File: src/rtl/guess_keypad_if.sv
// Keypad symbol interface: raw button inputs toward the keypad, buffered symbols toward the game core.
interface guess_keypad_if #(
  parameter int FIFO_DEPTH = 4
);
  localparam int CW = $clog2(FIFO_DEPTH) + 1;

  logic [3:0]    i_btn;
  logic          i_btn_enter;
  logic          i_clr_ovf;
  logic          i_sym_ready;
  logic          o_sym_valid;
  logic [1:0]    o_sym_code;
  logic          o_sym_is_enter;
  logic [CW-1:0] o_sym_count;
  logic          o_overflow;

  modport master (
    output i_btn, i_btn_enter, i_clr_ovf, i_sym_ready,
    input  o_sym_valid, o_sym_code, o_sym_is_enter, o_sym_count, o_overflow
  );

  modport slave (
    input  i_btn, i_btn_enter, i_clr_ovf, i_sym_ready,
    output o_sym_valid, o_sym_code, o_sym_is_enter, o_sym_count, o_overflow
  );
endinterface

File: src/rtl/guess_keypad.sv
// Keypad front end: synchronize and debounce 5 buttons, emit one symbol per press into a small FIFO.
//   state     | meaning
//   ST_ARMED  | all debounced keys released; next press produces a symbol
//   ST_LOCKED | a symbol was taken for the current press; wait for full release
module guess_keypad #(
  parameter int DEBOUNCE_CYCLES = 16,
  parameter int FIFO_DEPTH      = 4
) (
  input logic           i_clk,
  input logic           i_reset,
  guess_keypad_if.slave bus
);
  localparam int            AW      = $clog2(FIFO_DEPTH);
  localparam int            CW      = AW + 1;
  localparam logic [15:0]   DB_LAST = 16'(DEBOUNCE_CYCLES - 1);
  localparam logic [CW-1:0] FULL    = CW'(FIFO_DEPTH);

  typedef enum logic {ST_ARMED = 1'b0, ST_LOCKED = 1'b1} state_t;

  logic [4:0]    w_raw;
  logic [4:0]    r_sync1;
  logic [4:0]    r_sync2;
  logic [4:0]    w_deb;
  logic          w_any;
  logic          w_event;
  logic [2:0]    w_key;
  state_t        r_state;
  state_t        w_state_nxt;
  logic          r_push;
  logic [2:0]    r_push_key;
  logic [2:0]    r_mem [FIFO_DEPTH];
  logic [AW-1:0] r_rd;
  logic [AW-1:0] r_wr;
  logic [CW-1:0] r_count;
  logic          r_ovf;
  logic          w_pop;
  logic          w_full;
  logic          w_wr;
  logic          w_drop;
  logic          w_valid;
  logic [2:0]    w_head;

  // bit 4 is enter, bits 0..3 are digit keys I1..I4
  assign w_raw = {bus.i_btn_enter, bus.i_btn};

  always_ff @(posedge i_clk or posedge i_reset) begin
    if (i_reset) begin
      r_sync1 <= '0;
      r_sync2 <= '0;
    end else begin
      r_sync1 <= w_raw;
      r_sync2 <= r_sync1;
    end
  end

  for (genvar g = 0; g < 5; g++) begin : g_deb
    logic [15:0] r_cnt;
    logic        r_bit;

    always_ff @(posedge i_clk or posedge i_reset) begin
      if (i_reset) begin
        r_cnt <= '0;
        r_bit <= 1'b0;
      end else if (r_sync2[g] == r_bit) begin
        r_cnt <= '0;
      end else if (r_cnt == DB_LAST) begin
        r_cnt <= '0;
        r_bit <= r_sync2[g];
      end else begin
        r_cnt <= r_cnt + 16'd1;
      end
    end

    assign w_deb[g] = r_bit;
  end

  assign w_any = |w_deb;

  always_ff @(posedge i_clk or posedge i_reset) begin
    if (i_reset) r_state <= ST_ARMED;
    else         r_state <= w_state_nxt;
  end

  always_comb begin
    w_state_nxt = r_state;
    case (r_state)
      ST_ARMED:  if (w_any)  w_state_nxt = ST_LOCKED;
      ST_LOCKED: if (!w_any) w_state_nxt = ST_ARMED;
      default:   w_state_nxt = ST_ARMED;
    endcase
  end

  always_comb begin
    w_event = 1'b0;
    if (r_state == ST_ARMED) w_event = w_any;
  end

  // enter is the lowest priority; its code field is always 0
  always_comb begin
    w_key = 3'b100;
    if      (w_deb[0]) w_key = 3'b000;
    else if (w_deb[1]) w_key = 3'b001;
    else if (w_deb[2]) w_key = 3'b010;
    else if (w_deb[3]) w_key = 3'b011;
  end

  always_ff @(posedge i_clk or posedge i_reset) begin
    if (i_reset) begin
      r_push     <= 1'b0;
      r_push_key <= '0;
    end else begin
      r_push     <= w_event;
      r_push_key <= w_key;
    end
  end

  assign w_valid = (r_count != '0);
  assign w_pop   = w_valid & bus.i_sym_ready;
  assign w_full  = (r_count == FULL);
  assign w_wr    = r_push & (~w_full | w_pop);
  assign w_drop  = r_push & w_full & ~w_pop;

  always_ff @(posedge i_clk) begin
    if (w_wr) r_mem[r_wr] <= r_push_key;
  end

  always_ff @(posedge i_clk or posedge i_reset) begin
    if (i_reset) begin
      r_rd    <= '0;
      r_wr    <= '0;
      r_count <= '0;
      r_ovf   <= 1'b0;
    end else begin
      if (w_wr)  r_wr <= r_wr + AW'(1);
      if (w_pop) r_rd <= r_rd + AW'(1);
      case ({w_wr, w_pop})
        2'b10:   r_count <= r_count + CW'(1);
        2'b01:   r_count <= r_count - CW'(1);
        default: r_count <= r_count;
      endcase
      if (w_drop)             r_ovf <= 1'b1;
      else if (bus.i_clr_ovf) r_ovf <= 1'b0;
    end
  end

  assign w_head             = r_mem[r_rd];
  assign bus.o_sym_valid    = w_valid;
  assign bus.o_sym_code     = w_valid ? w_head[1:0] : 2'b00;
  assign bus.o_sym_is_enter = w_valid & w_head[2];
  assign bus.o_sym_count    = r_count;
  assign bus.o_overflow     = r_ovf;
endmodule

File: src/flat_wrapper.sv
// flat-port wrapper written by rule: the top's interface ports become plain ports
module guess_keypad_flat 
#(
  parameter int DEBOUNCE_CYCLES = 16,
  parameter int FIFO_DEPTH      = 4
)
  (i_clk, i_reset, bus_i_btn, bus_i_btn_enter, bus_i_clr_ovf, bus_i_sym_ready, bus_o_sym_valid, bus_o_sym_code, bus_o_sym_is_enter, bus_o_sym_count, bus_o_overflow);
  guess_keypad_if #(.FIFO_DEPTH(FIFO_DEPTH)) bus_i ();
  input logic i_clk;
  input logic i_reset;
  input wire logic [$bits(bus_i.i_btn)-1:0] bus_i_btn;
  input wire logic [$bits(bus_i.i_btn_enter)-1:0] bus_i_btn_enter;
  input wire logic [$bits(bus_i.i_clr_ovf)-1:0] bus_i_clr_ovf;
  input wire logic [$bits(bus_i.i_sym_ready)-1:0] bus_i_sym_ready;
  output wire logic [$bits(bus_i.o_sym_valid)-1:0] bus_o_sym_valid;
  output wire logic [$bits(bus_i.o_sym_code)-1:0] bus_o_sym_code;
  output wire logic [$bits(bus_i.o_sym_is_enter)-1:0] bus_o_sym_is_enter;
  output wire logic [$bits(bus_i.o_sym_count)-1:0] bus_o_sym_count;
  output wire logic [$bits(bus_i.o_overflow)-1:0] bus_o_overflow;
  assign bus_i.i_btn = bus_i_btn;
  assign bus_i.i_btn_enter = bus_i_btn_enter;
  assign bus_i.i_clr_ovf = bus_i_clr_ovf;
  assign bus_i.i_sym_ready = bus_i_sym_ready;
  assign bus_o_sym_valid = bus_i.o_sym_valid;
  assign bus_o_sym_code = bus_i.o_sym_code;
  assign bus_o_sym_is_enter = bus_i.o_sym_is_enter;
  assign bus_o_sym_count = bus_i.o_sym_count;
  assign bus_o_overflow = bus_i.o_overflow;
  guess_keypad #(.DEBOUNCE_CYCLES(DEBOUNCE_CYCLES), .FIFO_DEPTH(FIFO_DEPTH)) u_core (.i_clk(i_clk), .i_reset(i_reset), .bus(bus_i));
endmodule
File: config.mk
export PLATFORM = asap7
export DESIGN_NAME = guess_keypad_flat
export DESIGN_NICKNAME = d
export VERILOG_FILES = /design/src/rtl/guess_keypad_if.sv /design/src/rtl/guess_keypad.sv /design/src/flat_wrapper.sv
export SDC_FILE = /design/constraint.sdc
export NUM_CORES = 1
export LEC_CHECK = 0
export BUFFER_PORTS_ARGS = -buffer_cell BUFx2_ASAP7_75t_R
export CELL_PAD_IN_SITES_DETAIL_PLACEMENT = 1
export CELL_PAD_IN_SITES_GLOBAL_PLACEMENT = 1
export CORE_MARGIN = 3
export CORE_UTILIZATION = 40
export CORNER = BC
export DETAILED_ROUTE_END_ITERATION = 8
export PLACE_DENSITY = 0.77
export SLEW_MARGIN = 10
export SYNTH_ARGS = -nofsm -noshare
export SYNTH_HDL_FRONTEND = slang
export SYNTH_SLANG_ARGS = --single-unit
File: constraint.sdc
# times in ps, capacitances in fF
create_clock -name i_clk -period 320 [get_ports i_clk]
set_input_delay 64 -clock i_clk [delete_from_list [all_inputs] [get_ports i_clk]]
set_output_delay 64 -clock i_clk [all_outputs]
set_load 1 [all_outputs]
== Word-level counts from Yosys, hierarchy flattened ==
Memories as Yosys holds them, arrays and structs flattened.
Index checks and enable logic that the tools add are counted.
W data, S select, Z words.
Storage, ports and cells
  register bits after elaboration: 108
  input port bits: 9
  memory bits (writable): 12
  memories: 1
  logic and storage cells: 86
Cells by class
  muxes and demuxes: 22
  add/subtract/negate cells: 9
  eq/ne operators: 13
  bitwise gates (word level): 13
  reductions and logical operators: 9
Memories
  u_core.r_mem: depth 4, bits a word 3, rd ports 1, clocked after memory_dff 0, write ports 1, RTL line guess_keypad.sv:31  | logic [2:0] r_mem [FIFO_DEPTH];
Operators by type and width (count)
  $mux W16: 10
  $add A16 B1 Y16 const B: 5
  $eq A16 B4 Y1 const B: 5
  $mux W3: 4
  $reduce_and A2 Y1: 5
  $not A1 Y1: 7
  $mux W1: 6
  $pmux W3 S2: 1
  $and A1 B1 Y1: 5
  $eq A1 B1 Y1: 5
  $reduce_or A5 Y1: 1
  $add A2 B1 Y2 const B: 2
  $reduce_bool A2 Y1: 2
  $add A3 B1 Y3 const B: 1
  $eq A3 B3 Y1 const B: 1
  $reduce_bool A3 Y1: 1
  $sub A3 B1 Y3 const B: 1
  $eq A2 B1 Y1 const B: 1
  $eq A2 B2 Y1 const B: 1
  $mux W2: 1
  $or A1 B1 Y1: 1

== Longest topological paths before layout ==
Gate-level depths: netlist of run 1.
  depth in word-level cells: 6
  mapped depth: 6
  gate-level depth less buffers: 4

== Worst setup path before layout of run 1 ==
Ideal clock, no wire load.
  kind: reg-to-output
  from: register u_core.r_count[0], in the netlist u_core.bus.o_sym_count[0]
  to: output bus_o_sym_code[0]
  buffers on the path: 1
  path slack: 122.4 ps
  required time: 256.0 ps
  stages on the path, launching flop included: 5
  arrival time: 133.6 ps
  cells stage by stage: DFFASRHQNx1 > NAND2x1 > OR2x2 > BUFx2 > OA21x2
On the way
  word-level cells in the longest chain between the ends: 2
Ends and longest elaborated chain
  start: declaration: RTL line guess_keypad.sv:34  | logic [CW-1:0] r_count;
  start signal: assignment: RTL line guess_keypad.sv:137  | 2'b10: r_count <= r_count + CW'(1);
  start signal: assignment: RTL line guess_keypad.sv:138  | 2'b01: r_count <= r_count - CW'(1);
  start signal: assignment: RTL line guess_keypad.sv:139  | default: r_count <= r_count;
  $reduce_bool A3 Y1: RTL line guess_keypad.sv:117  | assign w_valid = (r_count != '0);
  named net bus_o_sym_valid: RTL line flat_wrapper.sv:15  | output wire logic [$bits(bus_i.o_sym_valid)-1:0] bus_o_sym_valid;
  $mux W2: RTL line guess_keypad.sv:148  | assign bus.o_sym_code = w_valid ? w_head[1:0] : 2'b00;
  end: declaration: RTL line flat_wrapper.sv:16  | output wire logic [$bits(bus_i.o_sym_code)-1:0] bus_o_sym_code;
The timed path passes the listed nets, and every way through them passes these cells.

== Final worst setup path of run 1 ==
  from: register u_core.r_count[0], in the netlist u_core.bus.o_sym_count[0]
  to: output bus_o_sym_is_enter
On the way
  word-level cells in the longest chain between the ends: 2
Ends and longest elaborated chain
  $reduce_bool A3 Y1: RTL line guess_keypad.sv:117
  $and A1 B1 Y1: RTL line guess_keypad.sv:149  | assign bus.o_sym_is_enter = w_valid & w_head[2];
  end: declaration: RTL line flat_wrapper.sv:17  | output wire logic [$bits(bus_i.o_sym_is_enter)-1:0] bus_o_sym_is_enter;
Every way passes these cells.

==> flow_summary.ini, run 1 <==
[timing]
rsz0062_at_grt = no
clock_skew_ps = 3.885
tns_ps = 0
hold_viol = 0
drv_slew = 0
setup_violations = 0
relSlewSlack_pct = 61.69
fmax_mhz = 3672
timing.final.crit_share_pct = 85.10
min_period_ps = 272.3
worst_pin_slew_ps = 122.6

[synthesis]
synth_xor_area_share_pct = 4.319
ys_seq_area_share_pct = 52.03
synth_area_per_cell_um2 = 0.1579
syn-cell-area_um2 = 85.41
yosys.area_share.adder_pct = 0
ys_ff_latch = 120
synth_top_area_share_pct = 47.93
synthArstFlopShare_pct = 90.00
synth_cells = 541
synth_comb_area_leader = simple AND/OR/NAND/NOR gates
synth.area.top_cells = DFFASRHQNx1, NAND2x1, AND3x1
yosysTopAreaCell = DFFASRHQNx1
synth.distinct_cells = 31
synthFlopType = DFFASRHQNx1
yosysWarningCount = 1
synth_compound_area_share_pct = 11.93
synth-simple-area-share_pct = 27.59

[floorplanning]
io_pins = 17
fp.dieW_um = 20.61
core_um2 = 208.6
initial_core_util_pct = 40.94
die_h_um = 20.61
fp-row-count = 53
die_area_um2 = 424.9

[global_routing]
grt_pass1_vias = 5185
grt_pass1_wl_um = 2452
grt_usage_pct = 4.237
grt_overflow = 0
grt_max_degree = 37

[placement]
dp_hpwl_um = 1048
gp_congestion = 0.5506
port_buffers = 16

[final_layout]
drive_above_1_share_pct = 23.38
layout.nets = 676
post-route-util_pct = 47.32
diodes = 0
syn2layout_area_growth_pct = 15.59
num-fill-cells = 1277

[flow_run]
cap_violations = 0

[detailed_routing]
firstDrtPassIters = 4
via_count = 5398
wl_m4_um = 86
dr.max_layer_used = M5
ant_nets = 0
route.m3.wl_um = 784
totalWireLength_um = 1474
wl_m2_um = 580
routedWlPerCell_um = 1.875
via_per_inst = 6.868
drc_errors = 0
drt_iter0_drc = 162

[cts]
numCtsBuffers = 17
clk_pin_slew_ps = 11
htreeDepth = 4
cts_tree = built
hold_buffers = 5
clock_sinks = 120
cts_resized = 0
clk_latency_ps = 62
postCtsSetupRepairBufs = 0
root_buffer = BUFx4
clk_path_buf_depth = 2

[setup_path]
path_cells = NAND2x1, OR2x2, OA21x2, BUFx2
endpoint_kind = output pin
start_kind = flop
slowest_delay_ps = 57
critical_path_required_ps = 256
crit_buf_inv = 1
path_delay_family = simple AND/OR/NAND/NOR gates
cp_slowest_cell = DFFASRHQNx1
arrival_ps = 208
path_class = reg -> out
crit_fanout = 7

[power_and_ir_drop]
leakage_nw = 48.01
max-vdd-ir-drop_mv = 5.607
p_per_area_nw_per_um2 = 12790

[outcome]
status = complete, no violations

[min_path]
hp-class = in -> reg
-- state kept, by name, indices dropped and copies added (netlist names), 3 cells and up --
signal                  count
u_core.bus.o_sym_count      3
u_core.g_deb.r_bit          5
u_core.g_deb.r_cnt         80
u_core.r_mem               12
u_core.r_push_key           3
u_core.r_sync1              5
u_core.r_sync2              5
-- stage by stage --
step | hold slack (ps) | setup WS, ps | power, mW | std cells | instance area, µm²
6_report | 8.628 | 47.69 | 1.263 | 786 | 98.72
5_1_grt | 3.289 | 37.39 | 1.299 | 786 | 98.72
4_1_cts | 5.931 | 44.59 | 1.270 | 786 | 98.72
3_5_place_dp | 32.15 | 103.6 | 0.5711 | 749 | 92.73
3_3_place_gp | 31.29 | 108.9 | 0.5667 | 749 | 92.73
2_1_floorplan | 30.83 | 56.87 | 0.5525 | 648 | 90.09
-- final cells by class --
class,count,area (µm²),area share [%]
sequential,120,44.44,45.02
multi-input combinational,361,37.44,37.93
clock buffer,22,4.870,4.933
tie,108,4.724,4.785
tap,106,3.091,3.131
timing repair buffer,24,1.852,1.876
inverter,35,1.545,1.565
clock inverter,10,0.7582,0.7680
-- worst paths after layout --
check | end | slack [ps] | start | cells past startpoint
setup / recovery | bus_o_sym_is_enter | 48 | u_core.bus.o_sym_count[0] | 4
min in group asynchronous | u_core.r_sync1[0] | 24 | i_reset | 2
hold / removal | u_core.bus.o_overflow | 9 | bus_i_clr_ovf | 2
hold reg to reg | u_core.r_sync2[3] | 30 | u_core.r_sync1[3] | 1
setup reg to reg | u_core.g_deb[2].r_cnt[11] | 100 | u_core.g_deb[2].r_cnt[0] | 4
max in group asynchronous | u_core.g_deb[0].r_cnt[12] | 218 | i_reset | 3
-- where the power goes --
group	total, mW	switching [mW]	internal [mW]
Clock	0.699	0.252	0.446
Combinational	0.137	0.0694	0.0673
Sequential	0.427	0.0323	0.395
Total	1.26	0.354	0.909
-- cells in the final DEF (no fill, tap or decap), types with 3 or more instances in the layout --
cell type    Yosys  final
OR3x1           34     34
DFFASRHQNx1    108    108
INVx3            0      7
XOR2x2          18     18
NAND3x1          6      6
NOR2x1           8      8
XNOR2x2          5      5
DFFHQNx1        12     12
NAND2x1         53     53
AND3x1          51     51
OA21x2          18     18
AOI21x1          9      9
OR5x1            8      8
TIEHIx1          1    108
AO21x1           5      5
NOR3x1           5      5
OR4x1           23     23
OR2x2           13     13
BUFx2           18     22
BUFx10           0     16
INVx1           35     35
OAI21x1         33     33
AND4x1          22     22
OA211x2         24     24
AND2x2          19     19
BUFx24           0      3
-- metal layers --
metal,vias to the layer above,GRT usage [%]
M5,0,1.257
M6,0,0
M1,2052,-
M2,3141,9.163
M7,-,0
M4,28,1.419
M3,177,8.695
-- cells in the mapped netlist (2+ instances only) --
| cell type | n |
|---|---|
| AOI21x1 | 9 |
| BUFx6f | 2 |
| AO21x1 | 5 |
| OR4x1 | 23 |
| OA21x2 | 18 |
| BUFx3 | 4 |
| XOR2x2 | 18 |
| AND3x1 | 51 |
| XNOR2x2 | 5 |
| OR4x2 | 2 |
| INVx1 | 35 |
| AND4x1 | 22 |
| OAI21x1 | 33 |
| DFFHQNx1 | 12 |
| OA211x2 | 24 |
| NOR2x1 | 8 |
| NOR3x1 | 5 |
| DFFASRHQNx1 | 108 |
| NAND2x1 | 53 |
| OR2x2 | 13 |
| OR5x1 | 8 |
| OR3x1 | 34 |
| NAND3x1 | 6 |
| AND2x2 | 19 |
| BUFx2 | 18 |
-- kinds of logic after synthesis --
logic type | count (synthesis)
and+or+nand+nor | 248
other | 1
xor gates and xnor gates | 23
buffers and inverters | 59
DFF | 120
AOI/OAI and AO/OA | 90
No activity file was read; power rests on OpenSTA's default activity.
==> inputs of run 2 (changes only) <==
--- a/config.mk
+++ b/config.mk
@@ -12,7 +12,8 @@
 export CORE_UTILIZATION = 40
 export CORNER = BC
 export DETAILED_ROUTE_END_ITERATION = 8
-export PLACE_DENSITY = 0.77
+export PLACE_DENSITY_LB_ADDON = 0.1
+export SKIP_CTS_REPAIR_TIMING = 1
 export SLEW_MARGIN = 10
 export SYNTH_ARGS = -nofsm -noshare
 export SYNTH_HDL_FRONTEND = slang
==> constraint.sdc (replaced) <==
# times in ps, capacitances in fF
create_clock -name i_clk -period 320 [get_ports i_clk]
set_input_delay 16 -clock i_clk [delete_from_list [all_inputs] [get_ports i_clk]]
set_output_delay 16 -clock i_clk [all_outputs]
set_load 1 [all_outputs]
==> flow_summary.ini, run 2 (same netlist as run 1, synthesis figures left out) <==
[timing]
setup_violations = 0
min_period_ps = 224.2
relSlewSlack_pct = 45.64
drv_slew = 0
hold_viol = 0
worst_pin_slew_ps = 173.9
fmax_mhz = 4461
tns_ps = 0
clock_skew_ps = 4.451
rsz0062_at_grt = no
timing.final.crit_share_pct = 70.05

[floorplanning]
die_h_um = 20.61
fp-row-count = 53
io_pins = 17
fp.dieW_um = 20.61
die_area_um2 = 424.9
initial_core_util_pct = 40.94
core_um2 = 208.6

[placement]
gp_congestion = 0.5210
dp_hpwl_um = 1014
placed_cell_area_um2 = 92.67
port_buffers = 16

[setup_path]
crit_buf_inv = 1
reg2reg_to = u_core.g_deb[2].r_cnt[12]
path_class = reg -> out
path_cells = NAND2x1, OR2x2, OA21x2, BUFx2
path_delay_family = simple AND/OR/NAND/NOR gates
cp_slowest_cell = DFFASRHQNx1
r2r_cells = 4
timing.rr.start = u_core.g_deb[2].r_cnt[0]
crit_fanout = 7
slowest_delay_ps = 57
arrival_ps = 208
endpoint_kind = output pin
start_kind = flop
r2r_slack_ps = 99
critical_path_required_ps = 304

[detailed_routing]
wl_m4_um = 66
route.m3.wl_um = 738
via_count = 5389
drt_iter0_drc = 208
routedWlPerCell_um = 1.804
totalWireLength_um = 1461
wl_m2_um = 623
drc_errors = 0
ant_nets = 0
firstDrtPassIters = 4
via_per_inst = 6.653

[final_layout]
layout.nets = 703
design_area_um2 = 100.3
layout_common_cells = DFFASRHQNx1, TIEHIx1, NAND2x1, BUFx2, AND3x1
drive_above_1_share_pct = 26.14
reg_top3 = u_core.g_deb.r_cnt: 80 flops, u_core.r_mem: 12 flops
largest_register_ffs = 80
diodes = 0
largest-register = u_core.g_deb.r_cnt
post-route-util_pct = 48.07
syn2layout_area_growth_pct = 17.43

[outcome]
status = complete, no violations

[power_and_ir_drop]
max-vdd-ir-drop_mv = 4.577
p_per_area_nw_per_um2 = 12340
netSwitchingPower_uw = 320.3
p_comb_share_pct = 11.4
switching_share_pct = 25.87
power.share.clock_pct = 54.0
leakage_nw = 48.82
p_int_uw = 917.5
seq_power_share_pct = 34.6

[cts]
htreeDepth = 4
clk_latency_ps = 62
clk_path_buf_depth = 2
numCtsBuffers = 17
clk_pin_slew_ps = 10
clock_sinks = 120
cts_tree = built
root_buffer = BUFx4

[global_routing]
grt_overflow = 0
grt_pass1_vias = 5179
grt_pass1_wl_um = 2453
grt_max_degree = 53
grt_usage_pct = 4.244

[min_path]
hp-class = in -> async

[flow_run]
cap_violations = 0
run 2: cell count changes in the layout (fill, tap and decap cells not counted):
cell,before,now
BUFx2,22,52
BUFx3,2,3
BUFx24,3,0
BUFx6f,1,0
BUFx8,0,4
BUFx12,0,4
INVx3,7,0
BUFx4f,1,0
INVx5,2,0
INVx1,35,34
run 2: final cells by class:
cell class	instances	area, µm²
Fill cell	1272	108.3
Sequential cell	120	44.44
Multi-Input combinational cell	361	37.44
Clock buffer	29	5.293
Tie cell	108	4.724
Timing Repair Buffer	51	3.762
Tap cell	106	3.091
Inverter	35	1.545
run 2: how the worst max path moves through the flow:
stage / start / to / cells past startpoint
3_3_place_gp: u_core.g_deb[2].r_cnt[0] / u_core.g_deb[2].r_cnt[14] / 4
3_5_place_dp: u_core.g_deb[2].r_cnt[0] / u_core.g_deb[2].r_cnt[15] / 4
6_report: u_core.bus.o_sym_count[0] / bus_o_sym_code[1] / 4
4_1_cts: u_core.bus.o_sym_count[0] / bus_o_sym_code[1] / 4
5_1_grt: u_core.bus.o_sym_count[0] / bus_o_sym_code[1] / 4
2_1_floorplan: i_reset / u_core.bus.o_overflow / 1
run 2: per-layer routing:
metal | GRT usage, % | share of wire (%) | up-vias
M7 | 0 | 0 | -
M6 | 0 | 0 | 0
M5 | 1.276 | 2.3 | 0
M4 | 1.491 | 4.5 | 30
M3 | 8.428 | 51 | 134
M2 | 9.443 | 43 | 3122
M1 | - | - | 2103
run 2: power by group through the flow:
stage / Combinational, mW / Sequential (mW) / Clock [mW]
2_1_floorplan: 0.129 / 0.424 / 0
3_3_place_gp: 0.133 / 0.436 / 0
3_5_place_dp: 0.134 / 0.436 / 0
4_1_cts: 0.135 / 0.428 / 0.678
5_1_grt: 0.151 / 0.431 / 0.697
6_report: 0.141 / 0.428 / 0.669
run 2: worst min-delay path, stage by stage:
cell and delay [ps]:
BUFx2 10, BUFx2 13, INVx2 56
run 2: stage by stage:
| stage | power, mW | hold WS [ps] | std cells | setup WS, ps |
|---|---|---|---|---|
| 2_1_floorplan | 0.5525 | 6.028 | 648 | 104.9 |
| 3_3_place_gp | 0.5686 | 17.13 | 749 | 106.2 |
| 3_5_place_dp | 0.5701 | 17.22 | 749 | 103.6 |
| 4_1_cts | 1.241 | -50.01 | 778 | 92.74 |
| 5_1_grt | 1.279 | 3.862 | 810 | 84.17 |
| 6_report | 1.238 | 4.893 | 810 | 95.83 |
==> inputs of run 3 (changes only) <==
==> constraint.sdc (replaced) <==
# times in ps, capacitances in fF
create_clock -name i_clk -period 230 [get_ports i_clk]
set_input_delay 11.5 -clock i_clk [delete_from_list [all_inputs] [get_ports i_clk]]
set_output_delay 11.5 -clock i_clk [all_outputs]
set_load 1 [all_outputs]
==> flow_summary.ini, run 3 (same netlist as run 1, synthesis figures left out) <==
[floorplanning]
core_um2 = 208.6
io_pins = 17
fp.dieW_um = 20.61
initial_core_util_pct = 40.94
die_h_um = 20.61
die_area_um2 = 424.9
fp-row-count = 53

[cts]
htreeDepth = 4
clock_sinks = 120
cts_tree = built
root_buffer = BUFx4
clk_latency_ps = 63
clk_path_buf_depth = 2
numCtsBuffers = 17
clk_pin_slew_ps = 11

[detailed_routing]
wl_m4_um = 69
dr.max_layer_used = M5
ant_nets = 0
drt_iter0_drc = 159
via_count = 5454
firstDrtPassIters = 4
via_per_inst = 6.635
route.m3.wl_um = 748
totalWireLength_um = 1503
routedWlPerCell_um = 1.828
wl_m2_um = 649
drc_errors = 0

[flow_run]
cap_violations = 0

[global_routing]
grt_pass1_vias = 5206
grt_max_degree = 67
grt_usage_pct = 4.257
grt_pass1_wl_um = 2470
grt_overflow = 0

[timing]
hold_viol = 0
tns_ps = 0
relSlewSlack_pct = 65.54
rsz0062_at_grt = no
fmax_mhz = 4566
worst_pin_slew_ps = 110.3
timing.final.crit_share_pct = 95.21
setup_violations = 0
min_period_ps = 219.0
drv_slew = 0
clock_skew_ps = 7.057
whs_ps = 6.922

[final_layout]
num-fill-cells = 1334
layout.nets = 712
syn2layout_area_growth_pct = 18.44
diodes = 0
largest-register = u_core.g_deb.r_cnt
largest_register_ffs = 80
drive_above_1_share_pct = 27.51
post-route-util_pct = 48.48
reg_top3 = u_core.g_deb.r_cnt: 80 flops, u_core.r_mem: 12 flops
layout_common_cells = DFFASRHQNx1, TIEHIx1, BUFx2, NAND2x1, AND3x1

[setup_path]
r2r_cells = 4
critical_path_required_ps = 219
arrival_ps = 207
start_kind = flop
endpoint_kind = output pin
crit_fanout = 7
path_class = reg -> out

[power_and_ir_drop]
p_per_area_nw_per_um2 = 16990
leakage_nw = 49.72
max-vdd-ir-drop_mv = 5.471

[min_path]
hp-class = in -> reg
hold_depth = 6

[outcome]
status = complete, no violations

[placement]
dp_hpwl_um = 1012
gp_congestion = 0.5169
port_buffers = 16
-- run 3: worst max-delay path: stages, from the launching register on --
cell and delay [ps]:
DFFASRHQNx1 61, NAND2x2 25, OR2x2 25, OA21x2 17, BUFx2 13
-- run 3: power by group --
group | leakage [nW] | internal [mW] | total [mW] | switching (mW)
combinational | 31.9 | 0.109 | 0.222 | 0.113
clock | 4.78 | 0.588 | 0.914 | 0.326
sequential | 13.0 | 0.550 | 0.582 | 0.0325
-- run 3: per-layer routing --
layer	global-route usage [%]	vias to the layer above
M5	1.220	0
M2	9.872	3165
M4	1.410	29
M6	0	0
M1	-	2124
M7	0	-
M3	8.222	136
-- run 3: path summary, 6_finish.rpt --
path	start	endpoint	slack [ps]
hold reg to reg	u_core.r_sync1[0]	u_core.r_sync2[0]	32
min in group asynchronous	i_reset	u_core.r_sync2[0]	9
setup / recovery	u_core.bus.o_sym_count[0]	bus_o_sym_code[0]	11
max in group asynchronous	i_reset	u_core.g_deb[3].r_cnt[0]	182
setup reg to reg	u_core.g_deb[4].r_cnt[0]	u_core.g_deb[4].r_cnt[12]	27
hold / removal	bus_i_btn_enter	u_core.r_sync1[4]	7
-- run 3: per-stage QoR --
stage                     setup WS, ps  power (mW)  area [µm²]  cells
after floorplan                  19.37      0.7687       90.09    648
final                            11.01       1.719       101.2    822
after detailed placement         32.52      0.7939       92.99    752
after CTS                        4.883       1.709       98.25    784
after global placement           35.74      0.7911       92.99    752
after global routing             1.162       1.776       101.2    822
-- run 3: area by class of cell --
cell class	instances	area, µm²	share of cell area [%]
clock buffer	27	4.884	4.828
clock inverter	5	0.3791	0.3747
sequential	120	44.44	43.93
tap	106	3.091	3.056
multi-input combinational	361	37.50	37.07
tie	108	4.724	4.670
timing repair buffer	60	4.593	4.540
inverter	35	1.545	1.528
